File: src/rtl/stopwatch_pkg.sv
// Shared definitions for the stopwatch lap logger.
//   FIELD_W     : width of one displayed field (binary 0..99 fits in 8 bits)
//   VIEW_*      : view_mode encodings for the display selector
//   time_t      : packed {left, right}; left occupies the high bits so a plain
//                 relational compare on time_t orders times correctly
//   time_inc()  : one centisecond step with per-field terminal values
package stopwatch_pkg;

    localparam int unsigned FIELD_W = 8;

    localparam logic [1:0] VIEW_LIVE = 2'd0;
    localparam logic [1:0] VIEW_MIN  = 2'd1;
    localparam logic [1:0] VIEW_MAX  = 2'd2;
    localparam logic [1:0] VIEW_LAP  = 2'd3;

    typedef struct packed {
        logic [FIELD_W-1:0] left;
        logic [FIELD_W-1:0] right;
    } time_t;

    // Fast field rolls into the slow field; both wrap together at max:max.
    function automatic time_t time_inc(time_t t, int unsigned right_max,
                                       int unsigned left_max);
        time_t r;
        r = t;
        if (t.right == FIELD_W'(right_max)) begin
            r.right = '0;
            if (t.left == FIELD_W'(left_max)) begin
                r.left = '0;
            end else begin
                r.left = t.left + FIELD_W'(1);
            end
        end else begin
            r.right = t.right + FIELD_W'(1);
        end
        return r;
    endfunction

endpackage

File: src/rtl/stopwatch_lap_logger_if.sv
// Control/display bundle between the pulse layer and the stopwatch core.
//   master : pulse/view source (button layer or testbench)
//   slave  : stopwatch core
// Inputs to the core: start_stop_p, clear_p, lap_p, hist_clr_p (one-cycle
// pulses), view_mode, view_idx. Outputs: disp_left, disp_right, running,
// lap_count, lap_valid.
interface stopwatch_lap_logger_if #(
    parameter int unsigned IDX_W = 3
);
    import stopwatch_pkg::*;

    logic                start_stop_p;
    logic                clear_p;
    logic                lap_p;
    logic                hist_clr_p;
    logic [1:0]          view_mode;
    logic [IDX_W-1:0]    view_idx;
    logic [FIELD_W-1:0]  disp_left;
    logic [FIELD_W-1:0]  disp_right;
    logic                running;
    logic [IDX_W:0]      lap_count;
    logic                lap_valid;

    modport master (
        output start_stop_p, clear_p, lap_p, hist_clr_p, view_mode, view_idx,
        input  disp_left, disp_right, running, lap_count, lap_valid
    );

    modport slave (
        input  start_stop_p, clear_p, lap_p, hist_clr_p, view_mode, view_idx,
        output disp_left, disp_right, running, lap_count, lap_valid
    );

endinterface

File: src/rtl/sw_tick_divider.sv
// Prescaler: counts 0..TICK_DIV-1 while enabled and flags the terminal count.
//   clk, rst_n : clock, async active-low reset
//   en         : count enable; when low the count is frozen, not cleared
//   clr        : synchronous clear to 0 (takes priority over en)
//   tick       : high during the cycle the count sits at TICK_DIV-1 while enabled
module sw_tick_divider #(
    parameter int unsigned TICK_DIV = 500000
) (
    input  logic clk,
    input  logic rst_n,
    input  logic en,
    input  logic clr,
    output logic tick
);

    localparam int unsigned CNT_W = (TICK_DIV > 1) ? $clog2(TICK_DIV) : 1;
    localparam logic [CNT_W-1:0] TERM = CNT_W'(TICK_DIV - 1);

    logic [CNT_W-1:0] cnt_q, cnt_d;
    logic             at_term;

    assign at_term = (cnt_q == TERM);
    // Raw tick; the consumer decides how a same-cycle clear interacts with it.
    assign tick    = en & at_term;

    always_comb begin
        cnt_d = cnt_q;
        if (clr) begin
            cnt_d = '0;
        end else if (en) begin
            cnt_d = at_term ? '0 : cnt_q + CNT_W'(1);
        end
    end

    always_ff @(posedge clk or negedge rst_n) begin
        if (!rst_n) begin
            cnt_q <= '0;
        end else begin
            cnt_q <= cnt_d;
        end
    end

endmodule

File: src/rtl/stopwatch_lap_logger.sv
// Run/stop centisecond stopwatch with a circular lap history and running
// min/max lap tracking, feeding a two-field binary display.
//   clk, rst_n : clock, async active-low reset (sync release upstream)
//   bus        : slave side of stopwatch_lap_logger_if
//                pulses start_stop_p/clear_p/lap_p/hist_clr_p, view_mode,
//                view_idx in; disp_left/disp_right (registered), running,
//                lap_count, lap_valid out
// LAP_DEPTH must be a power of two so the history pointers wrap naturally.
module stopwatch_lap_logger
    import stopwatch_pkg::*;
#(
    parameter int unsigned TICK_DIV  = 500000,
    parameter int unsigned RIGHT_MAX = 99,
    parameter int unsigned LEFT_MAX  = 99,
    parameter int unsigned LAP_DEPTH = 8,
    parameter int unsigned IDX_W     = $clog2(LAP_DEPTH)
) (
    input  logic                   clk,
    input  logic                   rst_n,
    stopwatch_lap_logger_if.slave  bus
);

    localparam logic [IDX_W:0] COUNT_MAX = (IDX_W + 1)'(LAP_DEPTH);

    logic             run_q;
    logic             tick;
    time_t            live_q, live_d;
    logic [IDX_W-1:0] wr_ptr_q;
    logic [IDX_W:0]   count_q;
    logic             valid_q;
    time_t            min_q, max_q;
    time_t            lap_mem [LAP_DEPTH];
    logic             lap_we;
    logic [IDX_W-1:0] rd_ptr;
    time_t            disp_d, disp_q;

    // ---------------------------------------------------------------- run state
    always_ff @(posedge clk or negedge rst_n) begin
        if (!rst_n) begin
            run_q <= 1'b0;
        end else if (bus.start_stop_p) begin
            run_q <= ~run_q;
        end
    end

    sw_tick_divider #(
        .TICK_DIV (TICK_DIV)
    ) u_tick_divider (
        .clk   (clk),
        .rst_n (rst_n),
        .en    (run_q),
        .clr   (bus.clear_p),
        .tick  (tick)
    );

    // ---------------------------------------------------------------- live time
    always_comb begin
        live_d = live_q;
        if (bus.clear_p) begin
            live_d = '0;
        end else if (tick) begin
            live_d = time_inc(live_q, RIGHT_MAX, LEFT_MAX);
        end
    end

    always_ff @(posedge clk or negedge rst_n) begin
        if (!rst_n) begin
            live_q <= '0;
        end else begin
            live_q <= live_d;
        end
    end

    // ---------------------------------------------------------------- lap history
    // A history clear drops any lap requested in the same cycle.
    assign lap_we = bus.lap_p & ~bus.hist_clr_p;

    // Storage needs no reset: count_q gates every read.
    always_ff @(posedge clk) begin
        if (lap_we) begin
            lap_mem[wr_ptr_q] <= live_q;
        end
    end

    always_ff @(posedge clk or negedge rst_n) begin
        if (!rst_n) begin
            wr_ptr_q <= '0;
            count_q  <= '0;
            valid_q  <= 1'b0;
            min_q    <= '0;
            max_q    <= '0;
        end else if (bus.hist_clr_p) begin
            wr_ptr_q <= '0;
            count_q  <= '0;
            valid_q  <= 1'b0;
            min_q    <= '0;
            max_q    <= '0;
        end else if (lap_we) begin
            wr_ptr_q <= wr_ptr_q + IDX_W'(1);
            if (count_q != COUNT_MAX) begin
                count_q <= count_q + (IDX_W + 1)'(1);
            end
            valid_q <= 1'b1;
            // Min/max span all laps since the history clear, even overwritten ones.
            if (!valid_q || (live_q < min_q)) begin
                min_q <= live_q;
            end
            if (!valid_q || (live_q > max_q)) begin
                max_q <= live_q;
            end
        end
    end

    // ---------------------------------------------------------------- display
    // view_idx 0 is the newest entry, i.e. one behind the write pointer.
    assign rd_ptr = wr_ptr_q - IDX_W'(1) - bus.view_idx;

    always_comb begin
        disp_d = '0;
        case (bus.view_mode)
            VIEW_LIVE: disp_d = live_q;
            VIEW_MIN: begin
                if (valid_q) begin
                    disp_d = min_q;
                end
            end
            VIEW_MAX: begin
                if (valid_q) begin
                    disp_d = max_q;
                end
            end
            default: begin
                if ({1'b0, bus.view_idx} < count_q) begin
                    disp_d = lap_mem[rd_ptr];
                end
            end
        endcase
    end

    always_ff @(posedge clk or negedge rst_n) begin
        if (!rst_n) begin
            disp_q <= '0;
        end else begin
            disp_q <= disp_d;
        end
    end

    assign bus.disp_left  = disp_q.left;
    assign bus.disp_right = disp_q.right;
    assign bus.running    = run_q;
    assign bus.lap_count  = count_q;
    assign bus.lap_valid  = valid_q;

endmodule

File: src/flat_wrapper.sv
// flat-port wrapper written by rule: the top's interface ports become plain ports
module stopwatch_lap_logger_flat import stopwatch_pkg::*;
#(
    parameter int unsigned TICK_DIV  = 500000,
    parameter int unsigned RIGHT_MAX = 99,
    parameter int unsigned LEFT_MAX  = 99,
    parameter int unsigned LAP_DEPTH = 8,
    parameter int unsigned IDX_W     = $clog2(LAP_DEPTH)
)
  (clk, rst_n, bus_start_stop_p, bus_clear_p, bus_lap_p, bus_hist_clr_p, bus_view_mode, bus_view_idx, bus_disp_left, bus_disp_right, bus_running, bus_lap_count, bus_lap_valid);
  stopwatch_lap_logger_if #(.IDX_W(IDX_W)) bus_i ();
  input  logic clk;
  input  logic rst_n;
  input wire logic [$bits(bus_i.start_stop_p)-1:0] bus_start_stop_p;
  input wire logic [$bits(bus_i.clear_p)-1:0] bus_clear_p;
  input wire logic [$bits(bus_i.lap_p)-1:0] bus_lap_p;
  input wire logic [$bits(bus_i.hist_clr_p)-1:0] bus_hist_clr_p;
  input wire logic [$bits(bus_i.view_mode)-1:0] bus_view_mode;
  input wire logic [$bits(bus_i.view_idx)-1:0] bus_view_idx;
  output wire logic [$bits(bus_i.disp_left)-1:0] bus_disp_left;
  output wire logic [$bits(bus_i.disp_right)-1:0] bus_disp_right;
  output wire logic [$bits(bus_i.running)-1:0] bus_running;
  output wire logic [$bits(bus_i.lap_count)-1:0] bus_lap_count;
  output wire logic [$bits(bus_i.lap_valid)-1:0] bus_lap_valid;
  assign bus_i.start_stop_p = bus_start_stop_p;
  assign bus_i.clear_p = bus_clear_p;
  assign bus_i.lap_p = bus_lap_p;
  assign bus_i.hist_clr_p = bus_hist_clr_p;
  assign bus_i.view_mode = bus_view_mode;
  assign bus_i.view_idx = bus_view_idx;
  assign bus_disp_left = bus_i.disp_left;
  assign bus_disp_right = bus_i.disp_right;
  assign bus_running = bus_i.running;
  assign bus_lap_count = bus_i.lap_count;
  assign bus_lap_valid = bus_i.lap_valid;
  stopwatch_lap_logger #(.TICK_DIV(TICK_DIV), .RIGHT_MAX(RIGHT_MAX), .LEFT_MAX(LEFT_MAX), .LAP_DEPTH(LAP_DEPTH), .IDX_W(IDX_W)) u_core (.clk(clk), .rst_n(rst_n), .bus(bus_i));
endmodule
File: config.mk
export PLATFORM = ihp-sg13g2
export DESIGN_NAME = stopwatch_lap_logger_flat
export DESIGN_NICKNAME = d
export VERILOG_FILES = /design/src/rtl/stopwatch_pkg.sv /design/src/rtl/stopwatch_lap_logger_if.sv /design/src/rtl/sw_tick_divider.sv /design/src/rtl/stopwatch_lap_logger.sv /design/src/flat_wrapper.sv
export SDC_FILE = /design/constraint.sdc
export NUM_CORES = 1
export LEC_CHECK = 0
export BUFFER_PORTS_ARGS = -buffer_cell sg13g2_buf_2
export CORE_MARGIN = 24
export CORE_UTILIZATION = 45
export DETAILED_ROUTE_END_ITERATION = 7
export GPL_TIMING_DRIVEN = 0
export MAX_ROUTING_LAYER = Metal4
export SLEW_MARGIN = 10
export SYNTH_ARGS = -nofsm -noshare
export SYNTH_HDL_FRONTEND = slang
export SYNTH_SLANG_ARGS = --single-unit
File: constraint.sdc
create_clock -name clk -period 1.6 [get_ports clk]
set_input_delay 0.32 -clock clk [delete_from_list [all_inputs] [get_ports clk]]
set_output_delay 0.32 -clock clk [all_outputs]
set_load 0.1 [all_outputs]
# Word-level counts from Yosys, hierarchy flattened

Memory sizes are Yosys's and may differ from the RTL's.
Index checks and enable logic that the tools add are counted.

Bits in latches: 0
Memories: 1
Memory bits (writable): 128
Bits in read-only memories: 0
Register bits: 92

Memory list:

| memory         | depth | width | read ports | clocked after Yosys merged registers in | write ports | line                       | text |
|---|---|---|---|---|---|---|---|
| u_core.lap_mem | 8     | 16    | 1          | 0                                       | 1           | stopwatch_lap_logger.sv:32 | `time_t lap_mem [LAP_DEPTH];` |

Divide/modulo/power cells: 0
Equality and inequality tests: 6
Reductions and logical operators: 15
Mux-type cells: 27
Add/sub/neg operators: 7
Shifts and indexed selects: 0
Bitwise operators: 4
Multipliers: 0
Order comparisons: 3

Operators by type and width:

| operator                | number |
|---|---|
| $mux W16                | 11 |
| $mux W19                | 3 |
| $pmux W16 S3            | 1 |
| $mux W8                 | 3 |
| $add A19 B1 Y19 const B | 1 |
| $eq A19 B19 Y1 const B  | 1 |
| $add A8 B1 Y8 const B   | 2 |
| $eq A8 B7 Y1 const B    | 2 |
| $gt A16 B16 Y1          | 1 |
| $lt A16 B16 Y1          | 1 |
| $reduce_bool A2 Y1      | 7 |
| $mux W4                 | 3 |
| $reduce_and A2 Y1       | 4 |
| $mux W3                 | 2 |
| $add A4 B1 Y4 const B   | 1 |
| $lt A3 B4 Y1            | 1 |
| $mux W1                 | 4 |
| $ne A4 B4 Y1 const B    | 1 |
| $add A3 B1 Y3 const B   | 1 |
| $sub A3 B1 Y3 const B   | 1 |
| $sub A3 B3 Y3           | 1 |
| $and A1 B1 Y1           | 2 |
| $eq A2 B1 Y1 const B    | 1 |
| $eq A2 B2 Y1 const B    | 1 |
| other kinds (4)         | 6 |

# Depth between registers and ports, before layout

Gate-level depths: netlist (run 1).

Depth in word-level cells: 5
Gate-level depth with buffers: 11

# Hierarchy

Synthesis (run 1) repeated with hierarchy kept, for this count alone.

Cells, all modules: 1151
Area, all modules: 20838.5 um2

By module, submodules not included:

| module               | sequential area each (um2) | cells an instance | area an instance (um2) | times used |
|---|---|---|---|---|
| stopwatch_lap_logger | 9846.7                     | 1031              | 18953.5                | 1 |
| sw_tick_divider      | 930.8                      | 120               | 1885.0                 | 1 |

# Worst setup path before layout (run 1)

Ideal clock, no wire load.

Path kind: register to register
Start point: reg u_core.run_q (netlist: u_core.bus.running)
End point: reg u_core.live_q[12] (netlist bit)
Arrival time: 1.732 ns
Path buffers: 3
Stages on the path, launching flop included: 11
Setup slack: -0.252 ns
Clock period less this slack: 1.852 ns
Setup time: 0.119 ns
Cells stage by stage: dfrbpq_1 buf_16 and4_2 nor2b_2 and4_1 buf_8 a21o_2 buf_8 nand4_1 xnor2_1 nor2_2

Cells in the longest elaborated chain, start to end: 3

Ends and longest elaborated chain:

| what                         | line                       | text |
|---|---|---|
| start: declaration           | stopwatch_lap_logger.sv:25 | `logic run_q;` |
| start signal: assignment     | stopwatch_lap_logger.sv:42 | `run_q <= ~run_q;` |
| $and A1 B1 Y1                | sw_tick_divider.sv:24      | `assign tick = en & at_term;` |
| $reduce_bool A2 Y1 (no line) | -                          |  |
| $reduce_and A2 Y1 (no line)  | -                          |  |
| end signal: assignment       | stopwatch_lap_logger.sv:70 | `live_q <= live_d;` |
| end: declaration             | stopwatch_lap_logger.sv:27 | `time_t live_q, live_d;` |

No other way between the ends.
A chain may end at the register's enable or synchronous reset.

# Final worst setup path (run 1)

Start point: reg u_core.live_q[14] (netlist bit)
End point: reg u_core.max_q[2] (netlist bit)

Cells in the longest elaborated chain, start to end: 4

Ends and longest elaborated chain:

| what                         | line                        | text |
|---|---|---|
| $gt A16 B16 Y1               | stopwatch_lap_logger.sv:108 | `if (!valid_q \|\| (live_q > max_q)) begin` |
| $logic_or A1 B1 Y1           | stopwatch_lap_logger.sv:108 |  |
| $reduce_bool A2 Y1 (no line) | -                           |  |
| $reduce_and A2 Y1 (no line)  | -                           |  |
| end signal: assignment       | stopwatch_lap_logger.sv:109 | `max_q <= live_q;` |
| end: declaration             | stopwatch_lap_logger.sv:31  | `time_t min_q, max_q;` |

No other way between the ends.

==> impl_metrics.tcl, run 1 <==
set metrics [dict create \
    outcome "finished, final reports clean" \
    dp.cells 1203 \
    dieArea_um2 67400 \
    antenna_cells 0 \
    coreArea_um2 43900 \
    clkSinkCount 220 \
    worstPathCellList "buf_2 -> or2_1 -> a221oi_1 -> and3_1 -> buf_1 -> nand4_1 -> nand3_1 -> a21oi_2 -> buf_8 -> buf_8 -> buf_8 -> mux2_1" \
    grt_antenna_before_repair 0 \
    dieHeight_um 260 \
    cts.clk_slew.worst_paths_ns 0.03 \
    drt_pass1_iterations 4 \
    htree_levels 2 \
    dpl_cell_area_um2 21900 \
    hold_slack_ns 0.159 \
    cp.required_ns 1.78 \
    synth.area.top_cells "dfrbpq_1 53%, mux2_1 13%, mux4_1 6.0%" \
    yosysSeqAreaShare_pct 53.5 \
    worst_path_max_delay_cell "a221oi_1" \
    wirelength_um 39500 \
    crit_family "simple AND/OR/NAND/NOR gates" \
    die_x_um 260 \
    avgSynthCellArea_um2 20.6 \
    vias 7808 \
    wl_metal2_um 20400 \
    final_layout_size_suffix_gt1_share_pct 14.1 \
    finalHoldViolCount 0 \
    drt_iter0_markers 389 \
    wl_metal3_um 18000 \
    power_w 0.0130 \
    vdd_drop_max_v 0.0137 \
    clock_path_buffers 3 \
    grt.total_usage_pct 10.4 \
    cpMostUsedCell "buf_8" \
    grt_pass1_wl_um 59500 \
    hp-class "primary input to flip-flop" \
    start_util_pct 45.9 \
    yosysWarnings 1 \
    clock.fmax_mhz 628 \
    fin_crit_ns 1.59 \
    area_delta_synth_final_pct 19.3 \
    synthTopCellsByCount "220 x dfrbpq_1, 144 x mux2_1, 87 x nor2_1" \
    cts_root_buf "buf_8" \
    antenna_left 0 \
    n_tap_cell 0 \
    gp_congestion 0.550 \
    instances_no_fill 1263 \
    relSlewSlack_pct 89.2 \
    gr-total-overflow 0 \
    finalNetCount 1275 \
    num_rows 55 \
    finalSetupViolCount 0 \
    synthCells 977 \
    numCtsBuffers 33 \
    synth_top_area_share_pct 53.5 \
    route.metal4.wl_um 1030 \
    power_density_nw_per_um2 539 \
    postCtsHoldBufs 0 \
    routedWlPerCell_um 31.3 \
    slowest_delay_ns 0.19 \
    drv_fanout 0 \
    final.setup_skew_ns 0.0105 \
    hpwl_um 29700 \
    port_buffers 30 \
    cts_tree "done" \
    grt_max_degree 9 \
    netlist_area_um2 20200 \
    drv_cap 0 \
    path_class "flip-flop to flip-flop" \
    synth_area_leader_cell "dfrbpq_1" \
    path_max_fanout 8 \
    tightest_slew_ns 0.272 \
    synth_seq_cells 220 \
    fill_cells 2331 \
    crit_path_end_kind "flip-flop" \
    netlist-cell-type-count 37 \
    vias_per_cell 6.18 \
    slew_violations 0 \
    clk_latency_ns 0.31 \
    yosysMostFrequentCell "dfrbpq_1" \
    grt_pass1_vias 8206 \
    ys.flop_type "dfrbpq_1" \
    post-route-period-util_pct 99.5 \
    ios 33 \
    drc 0 \
    critPathBufInv 5 \
    worstSetupStartpointType "flip-flop" \
    p_leak_nw 1390 \
    design_area_um2 24000 \
    cp.arrival_ns 1.78 \
]
## area by class of cell
cell class	instances	area (µm²)	area share, %
clock inverters	1	10.9	0.0453
clock buffers	33	1390	5.77
tie cells	128	929	3.86
plain buffers	82	1030	4.27
inverters	28	169	0.702
flip-flops and latches	220	10800	44.9
repair buffers	131	1370	5.68
multi-input cells	640	8370	34.8
## routing by layer
layer,GRT usage [%],share of wire [%],vias to the layer above
Metal2,17.7,52,3615
Metal1,-,-,4031
Metal3,12.7,46,162
Metal5,-,0,-
Metal4,0.133,2.6,0
## state kept, by name, summed over array words and instances (netlist names)
name,cells
u_core.live_q,16
u_core.bus.lap_valid,1
u_core.bus.disp_right,8
u_core.lap_mem,128
u_core.u_tick_divider.cnt_q,19
u_core.bus.lap_count,4
u_core.min_q,16
u_core.bus.running,1
u_core.bus.disp_left,8
u_core.wr_ptr_q,3
u_core.max_q,16
## metrics by stage
stage                     TNS, ns  worst slack [ns]  util, %
after floorplan           -0.0333           -0.0170        -
after global placement     -25.97            -0.212     48.6
after detailed placement   -41.08            -0.510     49.8
after CTS                       0          0.000837     53.7
after global routing       -0.424           -0.0374     54.8
final                           0           0.00767     54.8
## kinds of logic after synthesis
logic type | count (synthesis) | share of synthesized area, %
AOI/OAI and AO/OA | 85 | 4.29
xor gates and xnor gates | 52 | 3.74
buffers and inverters | 116 | 5.34
DFF | 220 | 53.5
muxes | 176 | 19.0
other | 1 | 0.0360
and+or+nand+nor | 327 | 14.1
## power breakdown
group	total, W	switching, W	internal (W)
logic	0.00108	0.000465	0.000617
registers	0.00756	0.0000373	0.00753
clock network	0.00432	0.00156	0.00276
total	0.0130	0.00206	0.0109
## placed cells by master, fill, tap and decap left out, drive strengths merged
cell and count:
or2 6, and4 6, nor2 91, tiehi 128, nand2 45, and3 4, a221oi 9, xor2 18
nor2b 24, inv 29, nand3 36, mux2 144, xnor2 34, o21ai 30, a21oi 26, buf 246
a21o 4, a22oi 16, nand3b 3, dfrbpq 220, and2 7, mux4 32, nand4 12, nand2b 72
or4 1, nor3 10, nor4 10
## path summary, 6_finish.rpt
| check | start | endpoint | slack, ns | depth (start not counted) |
|---|---|---|---|---|
| min reg2reg | u_core.min_q[0] | u_core.min_q[0] | 0.31 | 2 |
| max | u_core.live_q[14] | u_core.max_q[2] | 0.008 | 12 |
| min | bus_clear_p | u_core.live_q[2] | 0.16 | 2 |
| max reg2reg | u_core.live_q[14] | u_core.max_q[2] | 0.008 | 12 |
| max in group asynchronous | rst_n | u_core.live_q[10] | 0.55 | 4 |
| min in group asynchronous | rst_n | u_core.min_q[9] | 0.44 | 2 |
## what timing repair did
action	4_1_cts	5_1_grt
setup buffers	11	21
resized for setup	62	45
setup endpoints to repair	106	99
pin swaps	7	25
cloned	0	0
(Power assumes the default switching activity.)
==> run 2, diff against run 1 <==
ABC_AREA = 1   (was default)
==> impl_metrics.tcl, run 2 <==
set metrics [dict create \
    area_delta_synth_final_pct 24.5 \
    htree_levels 2 \
    mostFrequentLayoutCells "243 x nand2_1, 207 x o21ai_1, 207 x dfrbpq_1, 185 x buf_1, 128 x tiehi" \
    numCtsBuffers 33 \
    p_clk_share_pct 30.6 \
    routedWlPerCell_um 28.7 \
    grt_pass1_vias 10300 \
    num_rows 55 \
    slew_violations 0 \
    rsz0062_at_grt "true" \
    drt_pass1_iterations 5 \
    hp-start "bus_start_stop_p" \
    yosysMostFrequentCell "nand2_1" \
    synthTopCellsByCount "287 x nand2_1, 220 x dfrbpq_1, 207 x o21ai_1" \
    clock_path_buffers 3 \
    clock.fmax_mhz 595 \
    dieArea_um2 68100 \
    violations "negative setup slack" \
    tns_ns -0.883 \
    internal_power_w 0.0114 \
    synth_area_leader_cell "dfrbpq_1" \
    final_core_util_pct 57.5 \
    final.setup_skew_ns 0.00723 \
    drv_fanout 0 \
    cts_root_buf "buf_8" \
    avgSynthCellArea_um2 14.8 \
    netlist-cell-type-count 29 \
    setup.worst_path.start "u_core.live_q[15]" \
    path_max_fanout 8 \
    vias_per_cell 5.94 \
    postCtsHoldBufs 0 \
    fin_crit_ns 1.68 \
    seqPwrFrac_pct 55.2 \
    path_class "flip-flop to flip-flop" \
    gp_congestion 0.645 \
    clk_latency_ns 0.31 \
    cp.required_ns 1.79 \
    p_leak_nw 1320 \
    power_w 0.0143 \
    wirelength_um 49400 \
    dieHeight_um 261 \
    finalNetCount 1734 \
    worstSetupStartpointType "flip-flop" \
    synth.area.top_cells "dfrbpq_1 53%, nand2_1 10%, o21ai_1 9.2%" \
    gr-total-overflow 0 \
    yosysWarnings 1 \
    ys.flop_type "dfrbpq_1" \
    cp.arrival_ns 1.87 \
    power_density_nw_per_um2 564 \
    instances_no_fill 1722 \
    pwr-share-comb_pct 14.2 \
    drv_cap 0 \
    largestRegisters "u_core.lap_mem (128), u_core.u_tick_divider.cnt_q (19)" \
    dp.cells 1636 \
    final_common_cell "nand2_1" \
    vdd_drop_max_v 0.0118 \
    grt_antenna_before_repair 0 \
    synthCells 1383 \
    finalSetupViolCount 21 \
    tightest_slew_ns 0.359 \
    hpwl_um 36800 \
    grt_pass1_wl_um 72800 \
    vias 10200 \
    regMostFlops "u_core.lap_mem" \
    crit_path_end_kind "flip-flop" \
    largest_reg_flops 128 \
    netlist_area_um2 20400 \
    synth_top_area_share_pct 52.8 \
    hold_slack_ns 0.163 \
    cts_tree "done" \
    grt_max_degree 9 \
    die_x_um 261 \
    final_layout_size_suffix_gt1_share_pct 14.2 \
    cts.clk_slew.worst_paths_ns 0.03 \
    start_util_pct 46.2 \
    timing.final.ws_setup_ns -0.0811 \
    synth_seq_cells 220 \
    coreArea_um2 44200 \
    n_tap_cell 0 \
    power_switching_w 0.00295 \
    yosysSeqAreaShare_pct 52.8 \
    outcome "complete, but fails checks" \
    ios 33 \
    drc 0 \
    grt.total_usage_pct 12.7 \
    relSlewSlack_pct 85.7 \
    port_buffers 31 \
    hp-class "primary input to flip-flop" \
    finalHoldViolCount 0 \
    clkSinkCount 220 \
    antenna_cells 0 \
    antenna_left 0 \
    drt_iter0_markers 601 \
    post-route-period-util_pct 105 \
    r2r_start "u_core.live_q[15]" \
    swShare_pct 20.6 \
]
[run 2: cell types whose count changed after synthesis, moves of 34 or more]
cell | before | now
nor2b_1 | 23 | 67
mux2_1 | 144 | 0
nand2_1 | 45 | 287
nand2b_1 | 72 | 38
nand3_1 | 36 | 96
buf_1 | 38 | 92
o21ai_1 | 30 | 207
inv_1 | 23 | 85
[run 2: per-layer routing]
metal   vias up  share of wire [%]  track usage [%]  routed length (µm)
Metal5        -                  0                -                   0
Metal4        0                3.8            0.183                1890
Metal1     5261                  -                -                   -
Metal2     4668                 50             21.7               24700
Metal3      299                 46             15.5               22800
[run 2: critical path, stage by stage, from the launching register on]
cell and delay (ns):
dfrbpq_1 0.19, buf_8 0.08, inv_4 0.02, nand2_2 0.03
o21ai_1 0.06, nor2_1 0.08, o21ai_1 0.10, nor3_2 0.14
and3_1 0.19, o21ai_1 0.08, nand3_1 0.07, nand2_1 0.08
nand2_2 0.07, buf_2 0.12, buf_8 0.10, nand3_1 0.09
nand2_1 0.06
[run 2: power by group through the flow]
stage | Clock [W] | Combinational (W) | Sequential (W)
2_1_floorplan | 0 | 0.000809 | 0.00806
3_3_place_gp | 0 | 0.00136 | 0.00796
3_5_place_dp | 0 | 0.00148 | 0.00796
4_1_cts | 0.00440 | 0.00169 | 0.00790
5_1_grt | 0.00460 | 0.00217 | 0.00793
6_report | 0.00438 | 0.00203 | 0.00792
[run 2: final timing paths]
check | slack [ns] | endpoint | cells after the start
worst max register to register | -0.08 | u_core.max_q[7] | 16
worst min register to register | 0.28 | u_core.lap_mem[4][10] | 2
worst max-delay path | -0.08 | u_core.max_q[7] | 16
worst min-delay path | 0.16 | u_core.bus.running | 2
max in group asynchronous | 0.49 | u_core.bus.lap_count[1] | 5
min in group asynchronous | 0.34 | u_core.min_q[11] | 2
[run 2: area by class of cell]
type | count | area, µm²
clock inverters | 1 | 10.9
fillers | 2411 | 18800
tie cells | 128 | 929
multi-input cells | 972 | 8640
clock buffers | 33 | 1390
repair buffers | 187 | 2060
inverters | 87 | 524
flip-flops and latches | 220 | 10800
plain buffers | 94 | 1080
[run 2: what timing repair did]
item | 4_1_cts | 5_1_grt
setup buffers | 24 | 37
resized for setup | 102 | 144
endpoints found under the hold margin | 0 | 0
pin swaps | 24 | 52
endpoints found under the setup margin | 58 | 58
[run 2: logic make-up after synthesis]
family                    Yosys count  share of synthesized area (%)
buffers and inverters             190                           6.34
other                               1                         0.0355
xor gates and xnor gates            6                          0.426
AOI/OAI and AO/OA                 291                           13.2
DFF                               220                           52.8
and+or+nand+nor                   675                           27.2
[run 2: through the flow]
step	instance area, µm²	setup slack (ns)
4_1_cts	24300	-0.00349
5_1_grt	25400	-0.168
3_3_place_gp	21600	-0.383
2_1_floorplan	21300	0.0648
3_5_place_dp	22300	-0.615
6_report	25400	-0.0811
==> run 3, diff against run 2 <==
GPL_ROUTABILITY_DRIVEN = 0   (was default)
MAX_ROUTING_LAYER = default   (was Metal4)
==> impl_metrics.tcl, run 3 (synthesis gave the netlist of run 2 again) <==
set metrics [dict create \
    outcome "complete, but fails checks" \
    violations "negative setup slack" \
    cts.clk_slew.worst_paths_ns 0.03 \
    wl_metal3_um 22600 \
    wirelength_um 49300 \
    grt.total_usage_pct 9.20 \
    clock_path_buffers 3 \
    post-route-period-util_pct 104 \
    timing.final.ws_setup_ns -0.0636 \
    grt-busiest-layer "Metal2" \
    rsz0062_at_grt "true" \
    largestRegisters "u_core.lap_mem (128), u_core.u_tick_divider.cnt_q (19)" \
    clock.fmax_mhz 601 \
    grt_use_metal3_pct 15.5 \
    final.setup_skew_ns 0.00652 \
    wl_metal2_um 24500 \
    num_rows 55 \
    finalSetupViolCount 21 \
    finalNetCount 1734 \
    cts_root_buf "buf_8" \
    hp-class "primary input to flip-flop" \
    die_x_um 261 \
    drv_cap 0 \
    ios 33 \
    drt_pass1_iterations 4 \
    regMostFlops "u_core.lap_mem" \
    grt.metal4_usage_pct 0.183 \
    multi_input_area_um2 8630 \
    mostFrequentLayoutCells "246 x nand2_1, 207 x o21ai_1, 207 x dfrbpq_1, 184 x buf_1, 128 x tiehi" \
    hpwl_um 36800 \
    grt_antenna_before_repair 0 \
    port_buffers 31 \
    vias 10300 \
    fin_crit_ns 1.66 \
    worstSetupStartpointType "flip-flop" \
    cp.required_ns 1.79 \
    cp.arrival_ns 1.85 \
    gr-total-overflow 0 \
    crit_path_end_kind "flip-flop" \
    antenna_left 0 \
    dieArea_um2 68100 \
    final_core_util_pct 57.6 \
    numCtsBuffers 33 \
    htree_levels 2 \
    finalHoldViolCount 0 \
    start_util_pct 46.2 \
    tightest_slew_ns 0.342 \
    vias_per_cell 5.96 \
    p_leak_nw 1320 \
    fill_cells 2414 \
    dieHeight_um 261 \
    drv_fanout 0 \
    cts_tree "done" \
    relSlewSlack_pct 86.3 \
    grt_max_degree 9 \
    clk_latency_ns 0.31 \
    power_density_nw_per_um2 563 \
    path_class "flip-flop to flip-flop" \
    largest_reg_flops 128 \
    register_area_um2 10800 \
    routedWlPerCell_um 28.6 \
    final_common_cell "nand2_1" \
    n_tap_cell 0 \
    slew_violations 0 \
    antenna_cells 0 \
    tns_ns -0.609 \
    drt_iter0_markers 580 \
    clkSinkCount 220 \
    path_max_fanout 8 \
    grt_pass1_wl_um 72700 \
    area_delta_synth_final_pct 24.6 \
    route.metal4.wl_um 2130 \
    vdd_drop_max_v 0.0118 \
    grt_pass1_vias 10200 \
    final_layout_size_suffix_gt1_share_pct 14.1 \
    drc 0 \
    grtUsagemetal2_pct 21.7 \
    coreArea_um2 44200 \
]
[run 3: changes by cell type in the layout (fill, tap and decap cells not counted)]
cell | previous run | this run
nand2_2 | 52 | 49
buf_16 | 40 | 41
buf_2 | 47 | 48
buf_1 | 185 | 184
buf_8 | 37 | 36
nand2_1 | 243 | 246
[run 3: worst paths after layout]
| path | from | end | slack (ns) | depth (start not counted) |
|---|---|---|---|---|
| max | u_core.live_q[15] | u_core.max_q[7] | -0.06 | 16 |
| min | bus_start_stop_p | u_core.bus.running | 0.16 | 2 |
| max reg2reg | u_core.live_q[15] | u_core.max_q[7] | -0.06 | 16 |
| min reg2reg | u_core.lap_mem[5][12] | u_core.lap_mem[5][12] | 0.28 | 2 |
| max in group asynchronous | rst_n | u_core.bus.disp_right[1] | 0.49 | 5 |
| min in group asynchronous | rst_n | u_core.min_q[11] | 0.34 | 2 |
[run 3: routing by layer]
layer / part of all wire [%] / vias up
Metal3: 46 / 336
Metal1: - / 5257
Metal2: 50 / 4665
Metal5: 0.24 / -
Metal4: 4.3 / 9
[run 3: where the power goes]
part	internal, W	switching (W)
sequential	0.00781	0.0000994
combinational	0.000813	0.00121
clock	0.00276	0.00162
total	0.0114	0.00293
[run 3: timing repair]
action,4_1_cts,5_1_grt
pin swaps,24,53
setup buffers,24,37
hold buffers,0,0
endpoints found under the hold margin,0,0
endpoints found under the setup margin,58,58
resized for setup,102,143
[run 3: critical path: stages (launching register included)]
cell and delay, ns:
dfrbpq_1 0.19, buf_8 0.08, inv_4 0.02, nand2_2 0.04
o21ai_1 0.06, nor2_1 0.08, o21ai_1 0.10, nor3_2 0.13
and3_1 0.19, o21ai_1 0.08, nand3_1 0.08, nand2_1 0.08
nand2_2 0.07, buf_2 0.12, buf_8 0.10, nand3_1 0.09
nand2_1 0.06
[run 3: metrics by stage]
stage	setup slack (ns)	cell area (µm²)	total power [W]	hold slack, ns	cells
after global placement	-0.383	21600	0.00932	0.275	1541
final	-0.0636	25500	0.0143	0.164	1722
after detailed placement	-0.615	22300	0.00944	0.279	1636
after floorplan	0.0648	21300	0.00887	0.266	1510
after global routing	-0.166	25500	0.0147	0.144	1722
after CTS	-0.00349	24300	0.0140	0.149	1690
[run 3: cell type report]
| type | count | area share [%] |
|---|---|---|
| Sequential cell | 220 | 42.4 |
| Timing Repair Buffer | 187 | 8.18 |
| Inverter | 87 | 2.06 |
| Tie cell | 128 | 3.65 |
| Clock buffer | 33 | 5.45 |
| Buffer | 94 | 4.26 |
| Multi-Input combinational cell | 972 | 33.9 |
| Clock inverter | 1 | 0.0428 |
